[config.mk]
export PLATFORM = asap7
export DESIGN_NAME = shape_processor_multi_ctrl_flat
export DESIGN_NICKNAME = d
export VERILOG_FILES = /design/src/rtl/shape_processor_multi_ctrl_if.sv /design/src/rtl/shape_processor_multi_ctrl.sv /design/src/flat_wrapper.sv
export SDC_FILE = /design/constraint.sdc
export NUM_CORES = 1
export LEC_CHECK = 0
export BUFFER_PORTS_ARGS = -buffer_cell BUFx2_ASAP7_75t_R
export CORE_MARGIN = 2.5
export CORE_UTILIZATION = 30
export CORNER = TC
export CTS_CLUSTER_SIZE = 16
export DETAILED_ROUTE_END_ITERATION = 6
export PLACE_DENSITY_LB_ADDON = 0.3
export SLEW_MARGIN = 5
export SYNTH_ARGS = -nofsm -noshare
export SYNTH_HDL_FRONTEND = slang
export SYNTH_SLANG_ARGS = --single-unit
[constraint.sdc]
# times in ps, capacitances in fF
create_clock -name clk -period 430 [get_ports clk]
set_clock_uncertainty 10 [all_clocks]
set_input_delay 43 -clock clk [delete_from_list [all_inputs] [get_ports clk]]
set_output_delay 43 -clock clk [all_outputs]
set_load 5 [all_outputs]
[src/rtl/shape_processor_multi_ctrl_if.sv]
// Register-bus interface for the shape processor control block:
// write/read strobes, addresses, write data, registered read data and error pulse.
interface shape_processor_multi_ctrl_if #(
  parameter int NUM_CHANNELS = 4
);
  localparam int ADDR_W = $clog2(NUM_CHANNELS + 1);

  logic              write;
  logic [ADDR_W-1:0] write_addr;
  logic [31:0]       write_data;
  logic              read;
  logic [ADDR_W-1:0] read_addr;
  logic [31:0]       read_data;
  logic              error;

  modport master (
    output write, write_addr, write_data, read, read_addr,
    input  read_data, error
  );

  modport slave (
    input  write, write_addr, write_data, read, read_addr,
    output read_data, error
  );
endinterface

[src/rtl/shape_processor_multi_ctrl.sv]
// Multi-channel CTRL register file for the shape processor: write validation,
// per-channel START/busy/done sequencing, sticky error STATUS and registered reads.
module shape_processor_multi_ctrl #(
  parameter int NUM_CHANNELS = 4,
  parameter int LATENCY      = 3
) (
  input  logic                          clk,
  input  logic                          rst_n,
  shape_processor_multi_ctrl_if.slave   bus,
  output logic [NUM_CHANNELS-1:0]       busy,
  output logic [NUM_CHANNELS-1:0]       done
);
  localparam int ADDR_W = $clog2(NUM_CHANNELS + 1);
  localparam int CNT_W  = (LATENCY > 1) ? $clog2(LATENCY) : 1;
  localparam logic [ADDR_W-1:0] STATUS_ADDR = ADDR_W'(NUM_CHANNELS);

  localparam logic [2:0] SHAPE_CIRCLE    = 3'd0;
  localparam logic [2:0] SHAPE_RECTANGLE = 3'd1;
  localparam logic [2:0] SHAPE_TRIANGLE  = 3'd2;
  localparam logic [2:0] SHAPE_KEEP      = 3'd7;

  localparam logic [2:0] OP_PERIMETER      = 3'd0;
  localparam logic [2:0] OP_AREA           = 3'd1;
  localparam logic [2:0] OP_IS_SQUARE      = 3'd2;
  localparam logic [2:0] OP_IS_EQUILATERAL = 3'd3;
  localparam logic [2:0] OP_IS_ISOSCELES   = 3'd4;
  localparam logic [2:0] OP_KEEP           = 3'd7;

  typedef enum logic [1:0] {
    CH_IDLE = 2'd0,
    CH_BUSY = 2'd1,
    CH_DONE = 2'd2
  } ch_state_t;

  function automatic logic pair_legal(input logic [2:0] shape, input logic [2:0] op);
    logic ok;
    ok = 1'b0;
    case (op)
      OP_PERIMETER, OP_AREA:               ok = (shape <= SHAPE_TRIANGLE);
      OP_IS_SQUARE:                        ok = (shape == SHAPE_RECTANGLE);
      OP_IS_EQUILATERAL, OP_IS_ISOSCELES:  ok = (shape == SHAPE_TRIANGLE);
      default:                             ok = 1'b0;
    endcase
    return ok;
  endfunction

  logic [NUM_CHANNELS-1:0] busy_vec;
  logic [NUM_CHANNELS-1:0] done_vec;
  logic [NUM_CHANNELS-1:0] sticky_vec;
  logic [NUM_CHANNELS-1:0] reject_vec;
  logic [31:0]             ctrl_rd [NUM_CHANNELS];

  logic        status_wr;
  logic        bad_addr_wr;
  logic        error_reg;
  logic [31:0] read_data_reg;
  logic [31:0] read_data_next;
  logic        unused_wdata;

  assign status_wr    = bus.write && (bus.write_addr == STATUS_ADDR);
  assign bad_addr_wr  = bus.write && (bus.write_addr > STATUS_ADDR);
  assign unused_wdata = ^bus.write_data;

  genvar gi;
  generate
    for (gi = 0; gi < NUM_CHANNELS; gi++) begin : g_chan
      ch_state_t        state_reg, state_next;
      logic [CNT_W-1:0] cnt_reg, cnt_next;
      logic [2:0]       shape_reg, shape_next;
      logic [2:0]       op_reg, op_next;
      logic             sticky_reg, sticky_next;
      logic             wr_sel, wr_ok, accept, reject, sticky_clr;
      logic [2:0]       wr_shape, wr_op, eff_shape, eff_op;

      always_comb begin
        state_next  = state_reg;
        cnt_next    = cnt_reg;
        shape_next  = shape_reg;
        op_next     = op_reg;
        accept      = 1'b0;
        reject      = 1'b0;

        wr_sel     = bus.write && (bus.write_addr == ADDR_W'(gi));
        wr_shape   = bus.write_data[2:0];
        wr_op      = bus.write_data[10:8];
        eff_shape  = (wr_shape == SHAPE_KEEP) ? shape_reg : wr_shape;
        eff_op     = (wr_op == OP_KEEP) ? op_reg : wr_op;
        // The DONE cycle still counts as occupied, so a new write lands only after it.
        wr_ok      = (wr_shape <= SHAPE_TRIANGLE || wr_shape == SHAPE_KEEP) &&
                     (wr_op <= OP_IS_ISOSCELES || wr_op == OP_KEEP) &&
                     (state_reg == CH_IDLE) &&
                     pair_legal(eff_shape, eff_op);

        if (wr_sel) begin
          accept = wr_ok;
          reject = !wr_ok;
        end

        if (accept) begin
          shape_next = eff_shape;
          op_next    = eff_op;
        end

        case (state_reg)
          CH_IDLE: begin
            if (accept && bus.write_data[31]) begin
              state_next = CH_BUSY;
              cnt_next   = CNT_W'(LATENCY - 1);
            end
          end
          CH_BUSY: begin
            if (cnt_reg == '0) begin
              state_next = CH_DONE;
            end else begin
              cnt_next = cnt_reg - 1'b1;
            end
          end
          CH_DONE: state_next = CH_IDLE;
          default: state_next = CH_IDLE;
        endcase

        sticky_clr  = status_wr && bus.write_data[16 + gi];
        sticky_next = (sticky_reg && !sticky_clr) || reject;
      end

      always_ff @(posedge clk or negedge rst_n) begin
        if (!rst_n) begin
          state_reg  <= CH_IDLE;
          cnt_reg    <= '0;
          shape_reg  <= SHAPE_CIRCLE;
          op_reg     <= OP_PERIMETER;
          sticky_reg <= 1'b0;
        end else begin
          state_reg  <= state_next;
          cnt_reg    <= cnt_next;
          shape_reg  <= shape_next;
          op_reg     <= op_next;
          sticky_reg <= sticky_next;
        end
      end

      assign busy_vec[gi]   = (state_reg == CH_BUSY);
      assign done_vec[gi]   = (state_reg == CH_DONE);
      assign sticky_vec[gi] = sticky_reg;
      assign reject_vec[gi] = reject;
      assign ctrl_rd[gi]    = {21'd0, op_reg, 5'd0, shape_reg};
    end
  endgenerate

  // Reads see register contents before any same-cycle write takes effect.
  always_comb begin
    read_data_next = '0;
    if (bus.read_addr == STATUS_ADDR) begin
      read_data_next[NUM_CHANNELS-1:0]  = busy_vec;
      read_data_next[16 +: NUM_CHANNELS] = sticky_vec;
    end else begin
      for (int i = 0; i < NUM_CHANNELS; i++) begin
        if (bus.read_addr == ADDR_W'(i)) begin
          read_data_next = ctrl_rd[i];
        end
      end
    end
  end

  always_ff @(posedge clk or negedge rst_n) begin
    if (!rst_n) begin
      error_reg     <= 1'b0;
      read_data_reg <= '0;
    end else begin
      error_reg <= (|reject_vec) || bad_addr_wr;
      if (bus.read) begin
        read_data_reg <= read_data_next;
      end
    end
  end

  assign bus.read_data = read_data_reg;
  assign bus.error     = error_reg;
  assign busy          = busy_vec;
  assign done          = done_vec;
endmodule
[src/flat_wrapper.sv]
// flat-port wrapper written by rule: the top's interface ports become plain ports
module shape_processor_multi_ctrl_flat 
#(
  parameter int NUM_CHANNELS = 4,
  parameter int LATENCY      = 3
)
  (clk, rst_n, busy, done, bus_write, bus_write_addr, bus_write_data, bus_read, bus_read_addr, bus_read_data, bus_error);
  shape_processor_multi_ctrl_if #(.NUM_CHANNELS(NUM_CHANNELS)) bus_i ();
  input  logic clk;
  input  logic rst_n;
  output logic [NUM_CHANNELS-1:0] busy;
  output logic [NUM_CHANNELS-1:0] done;
  input wire logic [$bits(bus_i.write)-1:0] bus_write;
  input wire logic [$bits(bus_i.write_addr)-1:0] bus_write_addr;
  input wire logic [$bits(bus_i.write_data)-1:0] bus_write_data;
  input wire logic [$bits(bus_i.read)-1:0] bus_read;
  input wire logic [$bits(bus_i.read_addr)-1:0] bus_read_addr;
  output wire logic [$bits(bus_i.read_data)-1:0] bus_read_data;
  output wire logic [$bits(bus_i.error)-1:0] bus_error;
  assign bus_i.write = bus_write;
  assign bus_i.write_addr = bus_write_addr;
  assign bus_i.write_data = bus_write_data;
  assign bus_i.read = bus_read;
  assign bus_i.read_addr = bus_read_addr;
  assign bus_read_data = bus_i.read_data;
  assign bus_error = bus_i.error;
  shape_processor_multi_ctrl #(.NUM_CHANNELS(NUM_CHANNELS), .LATENCY(LATENCY)) u_core (.clk(clk), .rst_n(rst_n), .bus(bus_i), .busy(busy), .done(done));
endmodule
After elaboration in Yosys (flattened, before gate mapping)
Index checks and enable logic that the tools add are counted.

Bits in registers: 77. Input bits: 42. Word-level logic and storage cells: 216.

Add/subtract/negate cells: 4. Magnitude comparators: 7. Equality and inequality tests: 54. Multiplexer cells: 52. Reductions and logical operators: 77.

Operators by type and width (number): $eq A3 B2 Y1 const B (16); $mux W11 (3); $mux W2 (16); $mux W32 (1); $pmux W2 S2 (8); $eq A3 B1 Y1 const B (10); $logic_and A1 B1 Y1 (27); $eq A3 B3 Y1 const B (8); $mux W12 (2); $mux W3 (8); $ne A2 B2 Y1 const B (12); $logic_not A3 Y1 (6); $logic_not A2 Y1 (8); $reduce_or A2 Y1 (8); $le A3 B2 Y1 const B (5); $pmux W1 S3 (4); $reduce_and A3 Y1 (4); $eq A2 B1 Y1 const B (4); $eq A2 B2 Y1 const B (4); $logic_not A1 Y1 (8); $mux W1 (8); $mux W4 (2); $reduce_and A2 Y1 (4); $reduce_bool A2 Y1 (4); other kinds (5) (14).

Longest topological paths before layout
Gate-level depths: netlist of run 1.

Word-level depth: 10. Gate-level depth with buffers: 9. Gate-level depth less buffers: 6.

Worst setup path after synthesis of run 1
Ideal clock, no wire load.

Path type: register to register. Start point: register u_core.g_chan[0].op_reg[0]. End point: register u_core.error_reg (netlist: u_core.bus.error). Setup time: 27.6 ps. Arrival: 269.0 ps. Slack: 123.4 ps. Stages on the path, launching flop included: 8. Period minus slack after synthesis: 306.6 ps. Path through: DFFASRHQNx1 -> AND3x1 -> OR2x4 -> AO22x1 -> OA211x2 -> BUFx6f -> OR5x1 -> NAND3x1.

Longest elaborated chain between the ends: 9.

Ends and longest elaborated chain: start: declaration (line shape_processor_multi_ctrl.sv:70) `logic [2:0] op_reg, op_next;`; start signal: assignment (line shape_processor_multi_ctrl.sv:137) `op_reg <= op_next;`; $mux W3 (*) (line shape_processor_multi_ctrl.sv:87) `eff_op = (wr_op == OP_KEEP) ? op_reg : wr_op;`; $eq A3 B2 Y1, or another cell as far along (line shape_processor_multi_ctrl.sv:38) `case (op)`; $reduce_or A2 Y1 (line shape_processor_multi_ctrl.sv:38); $pmux W1 S3 (*) (line shape_processor_multi_ctrl.sv:38); $logic_and A1 B1 Y1 (*) (line shape_processor_multi_ctrl.sv:91) `(state_reg == CH_IDLE) &&`; $logic_not A1 Y1 (*) (line shape_processor_multi_ctrl.sv:96) `reject = !wr_ok;`; $mux W1 (*) (line shape_processor_multi_ctrl.sv:94) `if (wr_sel) begin`; $reduce_or A4 Y1 (*) (line shape_processor_multi_ctrl.sv:170) `error_reg <= (|reject_vec) || bad_addr_wr;`; $logic_or A1 B1 Y1 (*) (line shape_processor_multi_ctrl.sv:170); end signal: assignment (line shape_processor_multi_ctrl.sv:170); end: declaration (line shape_processor_multi_ctrl.sv:55) `logic error_reg;`.

Mark *: on every way between the ends. The rest lies on a longest branch, timed or not. A chain may end at the register's enable or synchronous reset.

Worst setup path in the final report of run 1
Start point: register u_core.g_chan[3].op_reg[0]. End point: register u_core.g_chan[3].cnt_reg[1].

Longest elaborated chain between the ends: 9.

Ends and longest elaborated chain: start: declaration (line shape_processor_multi_ctrl.sv:70); start signal: assignment (line shape_processor_multi_ctrl.sv:137); $mux W3 (*) (line shape_processor_multi_ctrl.sv:87); $eq A3 B2 Y1, or another cell as far along (line shape_processor_multi_ctrl.sv:38); $reduce_or A2 Y1 (line shape_processor_multi_ctrl.sv:38); $pmux W1 S3 (*) (line shape_processor_multi_ctrl.sv:38); $logic_and A1 B1 Y1 (*) (line shape_processor_multi_ctrl.sv:91); $mux W1 (*) (line shape_processor_multi_ctrl.sv:94); $logic_and A1 B1 Y1 (*) (line shape_processor_multi_ctrl.sv:106) `if (accept && bus.write_data[31]) begin`; $ne A2 B2 Y1 (no source line) (*); $reduce_and A3 Y1 (no source line) (*); end signal: assignment (line shape_processor_multi_ctrl.sv:135) `cnt_reg <= cnt_next;`; end: declaration (line shape_processor_multi_ctrl.sv:68) `logic [CNT_W-1:0] cnt_reg, cnt_next;`.

Marks and branches as above.

==> results of run 1 <==
==> cells in the final DEF (no fill, tap or decap), types with 2 or more instances in the layout <==
| master | n |
|---|---|
| AND2x2_ASAP7_75t_R | 23 |
| AND3x1_ASAP7_75t_R | 28 |
| AND4x1_ASAP7_75t_R | 4 |
| AO21x1_ASAP7_75t_R | 30 |
| AO221x1_ASAP7_75t_R | 3 |
| AO32x1_ASAP7_75t_R | 2 |
| AOI21x1_ASAP7_75t_R | 12 |
| BUFx2_ASAP7_75t_R | 51 |
| BUFx4_ASAP7_75t_R | 5 |
| DFFASRHQNx1_ASAP7_75t_R | 56 |
| INVx1_ASAP7_75t_R | 54 |
| NAND2x1_ASAP7_75t_R | 32 |
| NAND3x1_ASAP7_75t_R | 7 |
| NAND3x2_ASAP7_75t_R | 2 |
| NOR2x1_ASAP7_75t_R | 8 |
| OA211x2_ASAP7_75t_R | 18 |
| OA21x2_ASAP7_75t_R | 22 |
| OA222x2_ASAP7_75t_R | 2 |
| OAI21x1_ASAP7_75t_R | 10 |
| OAI22x1_ASAP7_75t_R | 5 |
| OR2x2_ASAP7_75t_R | 3 |
| OR3x1_ASAP7_75t_R | 4 |
| OR4x1_ASAP7_75t_R | 10 |
| OR5x1_ASAP7_75t_R | 2 |
| TIEHIx1_ASAP7_75t_R | 56 |
| TIELOx1_ASAP7_75t_R | 21 |
==> through the flow <==
stage / instance area [µm²] / setup WS, ps / hold slack, ps
finish: 59.3 / 111 / 5.38
detailed placement: 57.8 / 79.6 / 47.4
CTS: 59.3 / 110 / 3.15
global route: 59.3 / 100 / 2.30
floorplan: 56.0 / 123 / 11.8
global placement: 57.8 / 80.6 / 46.8
==> path summary, 6_finish.rpt <==
check,cells past startpoint,endpoint,from,slack (ps)
min in group asynchronous,1,u_core.bus.read_data[16]$_DFFE_PN0P_,rst_n,15
max in group asynchronous,1,u_core.g_chan[0].shape_reg[1]$_DFFE_PN0P_,rst_n,342
worst min-delay path,4,u_core.g_chan[3].sticky_reg$_DFF_PN0_,bus_write_data[19],5
worst min register to register,1,u_core.bus.read_data[17]$_DFFE_PN0P_,u_core.g_chan[1].sticky_reg$_DFF_PN0_,46
worst max-delay path,6,u_core.g_chan[3].cnt_reg[1]$_DFFE_PN0P_,u_core.g_chan[3].op_reg[0]$_DFFE_PN0P_,111
worst max register to register,6,u_core.g_chan[3].cnt_reg[1]$_DFFE_PN0P_,u_core.g_chan[3].op_reg[0]$_DFFE_PN0P_,111
==> worst reg2reg max path, delay by kind of cell (launching register included) <==
| family | cells | stage delay [ps] |
|---|---|---|
| flops | 1 | 72 |
| simple gates | 4 | 149 |
| compound gates | 2 | 75 |
==> power breakdown <==
group / total [µW] / switching, µW / leakage, µW / internal, µW
combinational: 110 / 62.9 / 0.0288 / 47.0
clock: 77.9 / 51.7 / 0.000895 / 26.2
sequential: 173 / 24.3 / 0.00942 / 149
total: 361 / 139 / 0.0391 / 222
==> cells by family (layout without fill, tap and decap cells) <==
kind of cell	after synthesis	after routing
and+or+nand+nor	128	128
AOI/OAI and AO/OA	109	109
buffers and inverters	97	113
DFF	56	56
other	2	77
xor gates and xnor gates	1	1
==> what timing repair did <==
action,4_1_cts,5_1_grt
gates resized for setup,0,0
hold endpoints to repair,14,0
hold buffers,10,0
setup endpoints to repair,0,0
==> cell type report <==
type / instances / area (µm²) / share of cell area (%)
Inverter: 55 / 2.42 / 4.08
Sequential cell: 56 / 21.2 / 35.8
Tie cell: 77 / 3.37 / 5.68
Clock inverter: 2 / 0.190 / 0.320
Multi-Input combinational cell: 238 / 25.0 / 42.3
Clock buffer: 6 / 0.583 / 0.984
Tap cell: 96 / 2.80 / 4.72
Timing Repair Buffer: 50 / 3.65 / 6.15
==> metal layers <==
metal | up-vias | track usage [%]
M4 | 37 | 1.97
M5 | 0 | 1.43
M6 | 0 | 0
M3 | 206 | 7.81
M1 | 1412 | -
M7 | - | 0
M2 | 2127 | 10.4
==> summary by stage, run 1 <==
Routing
After detailed routing, no signal wire sits above M5. Before antenna repair, the detailed router went through 4 iterations. The detailed router finished its first iteration with approximately 110 violations. The detailed router put a total of around 520 µm of wire on M2. The wire length after detailed routing is around 1.2 mm. The residual antenna-violating net count after detailed routing is 0. Summed over all nets, wire length on M3 after detailed routing comes to between 500 and 600 µm. In the routed design, unresolved DRC markers number 0. Dividing the detail-routed via count by the number of cells gives roughly 6.5. Wire segments on M4 add up to around 120 µm in the final route. After detailed routing, the average wire length per cell comes to ~2.1 µm. The overall via count from detail_route is ~3800.

Cells and area
The final cell count without fillers is 580. Relative to the synthesized area, the layout overhead comes to 12.5%. The number of fillers in the final layout is 837. In the final design database the tool counted between 500 and 600 nets. 0 antenna diodes ended up in the layout. Of the cells placed in the final design, the portion with a size suffix greater than 1 is between 20% and 30%. Cells fill roughly a third of the core in the end.

Place
The cell count after placement is between 500 and 600. The sum of net half-perimeters after detailed placement is 963 µm. At the end of routability-driven placement, the weighted congestion stood at 0.569. The total of buffers placed on input and output ports is 40.

Yosys
The register bit count reported by yosys is 56. For this run, asynchronously set or reset flops after synthesis account for 100%. The top-area cell type share of the netlist area is slightly above 40%. The adder and majority cell fraction of the synthesized area is 0%. In the post-synthesis netlist, the cell with the most instances is DFFASRHQNx1_ASAP7_75t_R. The combinational family with the most area after synthesis is simple AND/OR/NAND/NOR gates. The simple logic cell fraction of the synthesized area is around a quarter. The synthesized netlist devotes 23.2% of its cell area to compound gates. The number of distinct library cells after synthesis is 40. The post-synth design cell area is between 50 and 60 µm². The total number of yosys warnings is 1.

The synthesized area per cell is 0.134 µm². The post-synthesis sequential area ratio is between 40% and 50%. By area the synthesized netlist is led by DFFASRHQNx1_ASAP7_75t_R 40%, NAND2x1_ASAP7_75t_R 5.3%, AO21x1_ASAP7_75t_R 5.0%, AND3x1_ASAP7_75t_R 4.6%, INVx1_ASAP7_75t_R 4.5%. In the synthesized netlist, the cells that appear most often are 56 x DFFASRHQNx1_ASAP7_75t_R, 54 x INVx1_ASAP7_75t_R, 32 x NAND2x1_ASAP7_75t_R, 31 x BUFx2_ASAP7_75t_R, 30 x AO21x1_ASAP7_75t_R. Of the total synthesized cell area, the portion taken by XOR and XNOR cells is less than 1%. The cell count after synthesis is 393. The commonest register cell after synthesis is DFFASRHQNx1_ASAP7_75t_R. The top cell type by total area after synthesis is DFFASRHQNx1_ASAP7_75t_R.

STA
For the pin with the worst max-slew slack, the measured transition is around 260 ps. The sum of negative setup slack is 0 ps. Setup repair after global routing left no endpoint under its margin. For this run, the top clock speed supported by timing is around 3100 MHz. The max-slew headroom at the worst pin is a little under a fifth. Subtracting the final worst setup slack from the clock period gives 319 ps. The max-slew violation count is 0. The hold violation total from the final report is 0. Setup violations remaining at the end of the flow were counted as 0. The post-route clock period utilization is 74.2%.

Hold path
The tightest min-delay check is of the in2reg type.

Flow run
The count of maximum capacitance violations is 0.

Global route
Entering global routing, the biggest net connects 57 pins. The first global-routing pass estimated between 1.5 and 2 mm of wire. Summed over all layers, the global routing overflow is 0. The via count of the first global-routing pass is about 3300. The total global-route track usage is 4.41%.

Power and ir drop
Power comes to 361 µW. The ratio of total power to cell area is around 6000 nW/µm². For this design the static power due to leakage is 0.0391 µW. The worst-case IR drop observed on VDD is roughly 1.6 mV.

Clocking
The clock transition at the registers of the reported paths is between 30 and 40 ps. For the worst-skew pair, the clock arrives at the later sink with an insertion delay of roughly 61 ps. The tree built by TritonCTS fans out to 56 sinks.

TritonCTS created 5 clock buffers. The deepest clock path buffer count is 2. The number of setup buffers added after CTS is 0. The cell sitting at the root of the clock tree is a BUFx4_ASAP7_75t_R. TritonCTS built the clock tree.

The H-tree was split into 2 levels.

Floorplan
The area enclosed by the die boundary is approximately 330 µm². The die is roughly 18 µm wide. Once the floorplan was initialized, standard cells occupied between 30% and 40% of the core.

In this run the vertical extent of the chip is 18.3 µm. The number of top-level pins is just over 80. The total number of placement rows is 48. The core region is 171 µm².

Worst setup path
The endpoint type of the worst setup path is a flop. The critical path start-end classification is reg2reg. In this design, the critical path's most frequently occurring cell is OA21x2_ASAP7_75t_R. The highest-delay cell along the critical path is OR4x1_ASAP7_75t_R.

The data arrival at the endpoint of the critical path is approximately 360 ps. Together, buffers and inverters on the worst path number 0. Grouping stages by cell kind, the critical path spends the most delay in simple AND/OR/NAND/NOR gates. The launching element type of the critical path is a flop. The maximum net fanout on the critical path is 13. Traced cell by cell, the critical path runs through AND3x2, NOR2x2, OA21x2, OR4x1, OA21x2, NOR2x1.

In this design, the stage delay of the slowest critical-path cell is slightly below 80 ps. For the worst setup path, the data required time is between 400 and 500 ps.

Run status
The run finished with clean final reports.
No activity file was read; power rests on OpenSTA's default activity.
==> inputs of run 2 (changes only) <==
ABC_AREA = 1   (was unset)
clock period = 310 ps   (was 430 ps; I/O delays follow)
==> run 2 against run 1 <==
Compared with the run above:
- sequential share of layout area fell by 2.1 points
- power rose by 48%
- cell area rose by 6.1%
- critical path type unchanged
- critical endpoint is now u_core.g_chan[3].cnt_reg[0]$_DFFE_PN0P_
- largest power group unchanged
==> summary by stage, run 2 <==
Place
At the end of routability-driven placement, the weighted congestion stood at 0.556. At the placement stage, the worst setup path has a slack of between 10 and 15 ps. In this run the tool buffered the top-level ports with 40 buffer cells. The cell count after placement is about 600. The HPWL after detailed placement is around 1.0 mm.

Yosys
The most used flip-flop cell after synthesis is DFFASRHQNx1_ASAP7_75t_R. The register bit count reported by yosys is 56. The parity-gate share of the synthesized area counting xor and xnor cells is 0%.

The synthesized netlist devotes between 20% and 30% of its cell area to simple gates. DFFASRHQNx1_ASAP7_75t_R takes more of the synthesized area than any other cell. By count the netlist is led by 78 x INVx1_ASAP7_75t_R, 56 x DFFASRHQNx1_ASAP7_75t_R, 35 x NOR2x1_ASAP7_75t_R, 35 x OAI21x1_ASAP7_75t_R. Yosys attributes the largest share of cell area to DFFASRHQNx1_ASAP7_75t_R 39%, OAI21x1_ASAP7_75t_R 7.4%, INVx1_ASAP7_75t_R 6.2%, NOR2x1_ASAP7_75t_R 5.6%, AO21x1_ASAP7_75t_R 4.6%.

The combinational family with the most area after synthesis is compound AO/OA/AOI/OAI gates. In this run the cell area of the synthesized design comes to around 55 µm². The share of the Yosys chip area taken by registers is around 39%. Among all cell types in the netlist, the one instantiated most often is INVx1_ASAP7_75t_R.

The cell count after synthesis is ~420. In the synthesized netlist the async set-or-reset flop fraction comes to 100%. The total number of yosys warnings is 1. The top cell type by area accounts for just under 40% of the synthesized area. The adder and majority cell fraction of the synthesized area is 0%. The number of distinct library cells after synthesis is 36. The synthesized area per cell is approximately 0.13 µm². Summing the areas of all compound-gate instances in the mapped netlist gives between 20% and 30% of the synthesized area.

Floorplan
The starting density of the core is between 30% and 40%. The die outline height is around 19 µm. The total number of placement rows is 49. Pin placement for this block handled a little over 80 I/O pins.

The area enclosed by the die boundary is 343 µm². The core area is about 180 µm². The width of the die is between 15 and 20 µm.

Power and ir drop
The maximum vdd ir drop is 1.81 mV. The analysis attributes to cell leakage a power of 0.0406 µW. For this design the ratio of total power to cell area is around 8500 nW/µm².

STA
The post-route clock period utilization is 92.3%. The worst-case setup margin in the final layout is 23.9 ps. The achievable clock frequency is 3500 MHz.

The hold violation total from the final report came to 0. The max-slew headroom at the worst pin is 61.6%. The max-slew violation count is 0. For the pin with the worst max-slew slack, the measured transition is between 100 and 150 ps.

The sum of negative setup slack is 0 ps. Setup repair after global routing left no endpoint under its margin. The minimum clock period is 286 ps. Setup violations remaining at the end of the flow were counted as 0.

Run status
The flow ran to the end, and the final reports show no timing, DRC or antenna violations.

Worst setup path
The worst register-to-register path has a depth of 8. The endpoint type of the worst setup path is a flop. The launching element type of the critical path is a flop. The critical path start-end classification is reg2reg. The maximum net fanout on the critical path is 14. At the worst endpoint, the arrival time is 323 ps. The required time at the worst-slack endpoint is around 350 ps.

Clocking
The TritonCTS clock tree is built. The H-tree was split into 2 levels. The CTS root buffer is BUFx4_ASAP7_75t_R. The clock transition at the registers of the reported paths is 31 ps. In this run, CTS created clock tree buffers numbering 5. The post-cts gate resize count is 0. The clock sink count is between 50 and 60. The source-to-sink clock delay at the later pin of the worst-skew pair is between 60 and 70 ps. The deepest clock path buffer count is 2.

Routing
The routed layout has 3704 vias. For this run, design rule violations remaining after detail routing come to 0. The count of nets left with antenna violations once routing finished came out at 0. The total iterations of the first detailed-routing run is 4.

The per-cell routed wire length is roughly 2.0 µm. In the routed layout, each cell is associated on average with a via count of between 5 and 6. Wires add up to 1.25 mm. For this block, the initial DRC count from the detailed router was 24.

Hold path
Counting instances, the worst hold path has a depth of 3. The path class of the tightest hold or removal check is in2reg.

Global route
Across every metal layer, demand over resource in global routing totals 4.47%. The first global-routing pass estimated 1.94 mm of wire. For this run the aggregate overflow at the end of global routing stands at 0. Entering global routing, the biggest net connects 31 pins. The via count of the first global-routing pass is around 3600.

Cells and area
At the end of the flow the core is filled with cells to a little over a third. In the final layout, the share of cells above drive strength 1 is around a quarter. For this run, the number of standard cells in the final layout without fillers is roughly 620. The post-synthesis to final-layout area growth is 14.7%. The number of nets in the layout is around 570.

The most common library cell in the layout ignoring fill and taps is INVx1_ASAP7_75t_R. The repair_antennas step left the layout with diodes totalling 0. The top cell types in the final layout, fill and taps aside, are 78 x INVx1_ASAP7_75t_R, 56 x DFFASRHQNx1_ASAP7_75t_R, 56 x TIEHIx1_ASAP7_75t_R, 55 x BUFx2_ASAP7_75t_R.

Flow run
Across the run, the number of max-cap violations was 0.
## run 2: area by class of cell
cell class | instances | area, µm²
fillers | 881 | 115
multi-input cells | 237 | 26.1
flip-flops and latches | 56 | 21.2
repair buffers | 61 | 4.59
inverters | 87 | 4.01
tie cells | 77 | 3.37
well taps | 98 | 2.86
clock buffers | 5 | 0.510
clock inverters | 3 | 0.277
## run 2: layer usage
metal	vias to the layer above	routed length, µm	global-route usage [%]
M1	1444	-	-
M2	2092	537	10.2
M3	140	570	8.47
M4	28	104	2.09
M5	0	32	0.980
M6	0	0	0
M7	-	0	0
## run 2: path summary, 6_finish.rpt
check	slack, ps	endpoint	start
max	24	u_core.g_chan[3].cnt_reg[0]$_DFFE_PN0P_	u_core.g_chan[3].op_reg[0]$_DFFE_PN0P_
min reg2reg	45	u_core.bus.read_data[19]$_DFFE_PN0P_	u_core.bus.read_data[19]$_DFFE_PN0P_
min	4	u_core.g_chan[3].op_reg[2]$_DFFE_PN0P_	bus_write_data[10]
min in group asynchronous	14	u_core.bus.error$_DFF_PN0_	rst_n
max reg2reg	24	u_core.g_chan[3].cnt_reg[0]$_DFFE_PN0P_	u_core.g_chan[3].op_reg[0]$_DFFE_PN0P_
max in group asynchronous	216	u_core.g_chan[1].shape_reg[0]$_DFFE_PN0P_	rst_n
## run 2: kinds of logic (layout without fill, tap and decap cells)
family | Yosys count | count (layout)
other cells | 2 | 77
flops | 56 | 56
compound gates | 126 | 126
simple gates | 111 | 111
buf+inv | 124 | 156
## run 2: timing repair
| item | 4_1_cts | 5_1_grt |
|---|---|---|
| setup buffers | 0 | 0 |
| hold endpoints to repair | 42 | 0 |
| hold buffers | 15 | 0 |
## run 2: power breakdown
group / internal [µW] / switching, µW / total (µW)
logic: 71.1 / 119 / 190
registers: 209 / 25.4 / 234
clock network: 35.1 / 73.2 / 108
total: 315 / 218 / 533
## run 2: through the flow
| step | area [µm²] | hold WS [ps] | power (µW) |
|---|---|---|---|
| finish | 62.9 | 4.42 | 533 |
| global route | 62.9 | 3.06 | 556 |
| CTS | 62.9 | 2.36 | 538 |
| detailed placement | 61.0 | 45.8 | 428 |
| global placement | 61.0 | 44.9 | 425 |
| floorplan | 58.1 | -0.163 | 400 |
## run 2: worst max-delay path: stages (launching register included)
cell and delay (ps):
DFFASRHQNx1_ASAP7_75t_R 68, INVx1_ASAP7_75t_R 19, OA21x2_ASAP7_75t_R 28, INVx1_ASAP7_75t_R 13, AND2x2_ASAP7_75t_R 23, OAI21x1_ASAP7_75t_R 23
NOR3x2_ASAP7_75t_R 40, AO21x1_ASAP7_75t_R 35, NAND2x1_ASAP7_75t_R 11
==> inputs of run 3 (changes only) <==
CTS_CLUSTER_DIAMETER = 5   (was unset)
TNS_END_PERCENT = 50   (was unset)
clock period = 330 ps   (was 310 ps; I/O delays follow)
==> run 3 against run 2 <==
Compared with the run above:
- flip-flop and latch count unchanged
- via count up 0.57%
- largest power group unchanged
- register-to-register slack improved by 21 ps
- non-clock buffer count shrank 5
- final cell count shrank 0.80%
- cell area shrank 0.51%
- power decreased by 5.5%
- fmax is 0.23% higher
==> summary by stage, run 3 (synthesized netlist as in run 2, its figures left out) <==
STA
The hold violation total from the final report is 0. The post-route clock period utilization is roughly 87%. After layout, the worst setup slack is 44.5 ps. The final hold slack is between 1.5 and 2 ps. The minimum clock period is between 200 and 300 ps. The max-slew headroom at the worst pin is between 60% and 70%. The final number of setup-violating endpoints is 0. Static timing analysis puts the maximum clock frequency at 3500 MHz. Setup repair after global routing left no endpoint under its margin. After routing, the total negative slack on setup checks comes to 0 ps. The transition at the pin with the smallest max-transition slack is ~130 ps. The max-slew violation count is 0.

Worst setup path
Traced cell by cell, the critical path runs through INVx1, OA21x2, INVx1, AND2x2, OAI21x1, NOR3x2, AO21x1, NAND2x1. The required time at the worst-slack endpoint is 365 ps. The cell family contributing the most delay on the critical path is compound AO/OA/AOI/OAI gates.

At the worst endpoint, the arrival time is ~320 ps. On the critical path, the stage with the largest delay is an instance of DFFASRHQNx1_ASAP7_75t_R. The largest single stage delay on the critical path is just under 70 ps. STA classifies the critical path endpoint as a flop. The buffers plus inverters on the worst setup path is 2. The critical path start-end classification is reg2reg. The launching element type of the critical path is a flop. Among the stages of the critical path, the cell type that occurs most often is INVx1_ASAP7_75t_R. In this run the worst path has a maximum fanout of 14.

Clocking
The tree is rooted in a BUFx4_ASAP7_75t_R. Hold repair after CTS inserted 13 buffers. The clock transition at the registers of the reported paths is ~29 ps. The deepest clock path buffer count is 2. TritonCTS created 5 clock buffers. The clock sink count is between 50 and 60. The number of buffers inserted to repair setup after CTS is 0. The H-tree depth reported by CTS is 2. TritonCTS built the clock tree.

The post-cts gate resize count is 0. Clock latency on the worst-skew pair, taken at its later pin, is 60 ps.

Hold path
The worst min-delay path class is in2async.

Run status
The run finished with clean final reports.

Global route
The pin count of the biggest net entering global routing is 32. The via count of the first global-routing pass is between 3000 and 4000. Summed over all layers, the global routing overflow is 0. The total global-route track usage is around 4.4%. The first global-routing pass estimated around 1.9 mm of wire.

Routing
The residual antenna-violating net count after detailed routing is 0. The detailed router placed ~3700 vias in this run. The residual DRC count is 0. The first detailed-routing pass took 4 iterations.

Dividing the detail-routed wire length by the instance count gives 2.01 µm. The number of design-rule violations left by the first detailed-router iteration is 87. In the routed layout, each cell is associated on average with a via count of around 6.0. The wire length after detailed routing is 1.24 mm.

Place
The congestion estimate from routability-driven global placement came to about 0.57. The worst slack at placement is between 20 and 25 ps. The sum of net half-perimeters after detailed placement is between 1 and 1.5 mm. The total of buffers placed on input and output ports is 40.

Cells and area
The share of post-route cells with drive strength above 1 is roughly 24%. The most common library cell in the layout ignoring fill and taps is INVx1_ASAP7_75t_R. The number of diodes is 0. From synthesis to final layout, the design area changed by 14.1%. The number of nets in the layout is between 500 and 600. The number of fillers in the final layout is 883. In the layout the commonest cells are 78 x INVx1_ASAP7_75t_R, 56 x BUFx2_ASAP7_75t_R, 56 x DFFASRHQNx1_ASAP7_75t_R, 56 x TIEHIx1_ASAP7_75t_R.

Floorplan
The floorplan has 49 rows. The width of the die is ~19 µm. The area enclosed by the die boundary is roughly 340 µm². The die outline height is 18.5 µm.

The floorplan step defined a core boundary enclosing roughly 180 µm². The number of top-level pins is 83. For this configuration, the core starts out at a cell density of between 30% and 40%.

Power and ir drop
IR analysis of the VDD net gives a maximum drop of 1.75 mV. The leakage power figure is between 0.04 and 0.05 µW. Power spread over the standard cell area amounts to ~8000 nW/µm².

Flow run
The count of maximum capacitance violations is 0.
-- run 3: cell count changes in the layout (fill, tap and decap cells not counted), sizes merged --
cell / previous run / this run
BUF: 66 / 64
INV: 90 / 87
-- run 3: cell type report --
cell class                      count  area [µm²]  share of cell area [%]
Multi-Input combinational cell    237        26.1                    41.6
Sequential cell                    56        21.2                    33.9
Timing Repair Buffer               56        4.23                    6.76
Inverter                           87        4.01                    6.41
Tie cell                           77        3.37                    5.38
Tap cell                           98        2.86                    4.57
Clock buffer                        8       0.831                    1.33
-- run 3: report_power, final --
group / total (µW) / switching (µW) / internal [µW]
logic: 178 / 112 / 65.9
registers: 220 / 24.1 / 196
clock network: 105 / 61.5 / 43.7
total: 503 / 197 / 306
-- run 3: worst register-to-register path, delay by kind of cell, from the launching register on --
family / cells / stage delay, ps
AO/OA/AOI/OAI: 3 / 88
AND/OR/NAND/NOR: 3 / 73
flip-flops: 1 / 67
buffers and inverters: 2 / 32
-- run 3: through the flow --
step / instance area, µm² / power, µW / std cells / utilization (%)
after floorplan: 58.1 / 376 / 494 / -
after global placement: 60.7 / 399 / 597 / 34.1
after detailed placement: 60.7 / 400 / 597 / 34.1
after CTS: 62.5 / 507 / 618 / 35.1
after global routing: 62.6 / 524 / 619 / 35.2
final: 62.6 / 503 / 619 / 35.2
-- run 3: final timing paths --
path / from / to / slack [ps] / depth (start not counted)
worst max-delay path: u_core.g_chan[3].op_reg[0]$_DFFE_PN0P_ / u_core.g_chan[3].cnt_reg[0]$_DFFE_PN0P_ / 45 / 8
worst min-delay path: rst_n / u_core.bus.error$_DFF_PN0_ / 2 / 4
worst max register to register: u_core.g_chan[3].op_reg[0]$_DFFE_PN0P_ / u_core.g_chan[3].cnt_reg[0]$_DFFE_PN0P_ / 45 / 8
worst min register to register: u_core.bus.read_data[18]$_DFFE_PN0P_ / u_core.bus.read_data[18]$_DFFE_PN0P_ / 45 / 1
max in group asynchronous: rst_n / u_core.g_chan[3].op_reg[1]$_DFFE_PN0P_ / 249 / 4
min in group clk: bus_write_addr[1] / u_core.g_chan[2].sticky_reg$_DFF_PN0_ / 14 / 3
-- run 3: layer usage --
metal	global-route usage (%)	wire (µm)
M2	10.3	517
M3	8.20	565
M4	2.26	131
M5	0.945	30
M6	0	0
M7	0	0
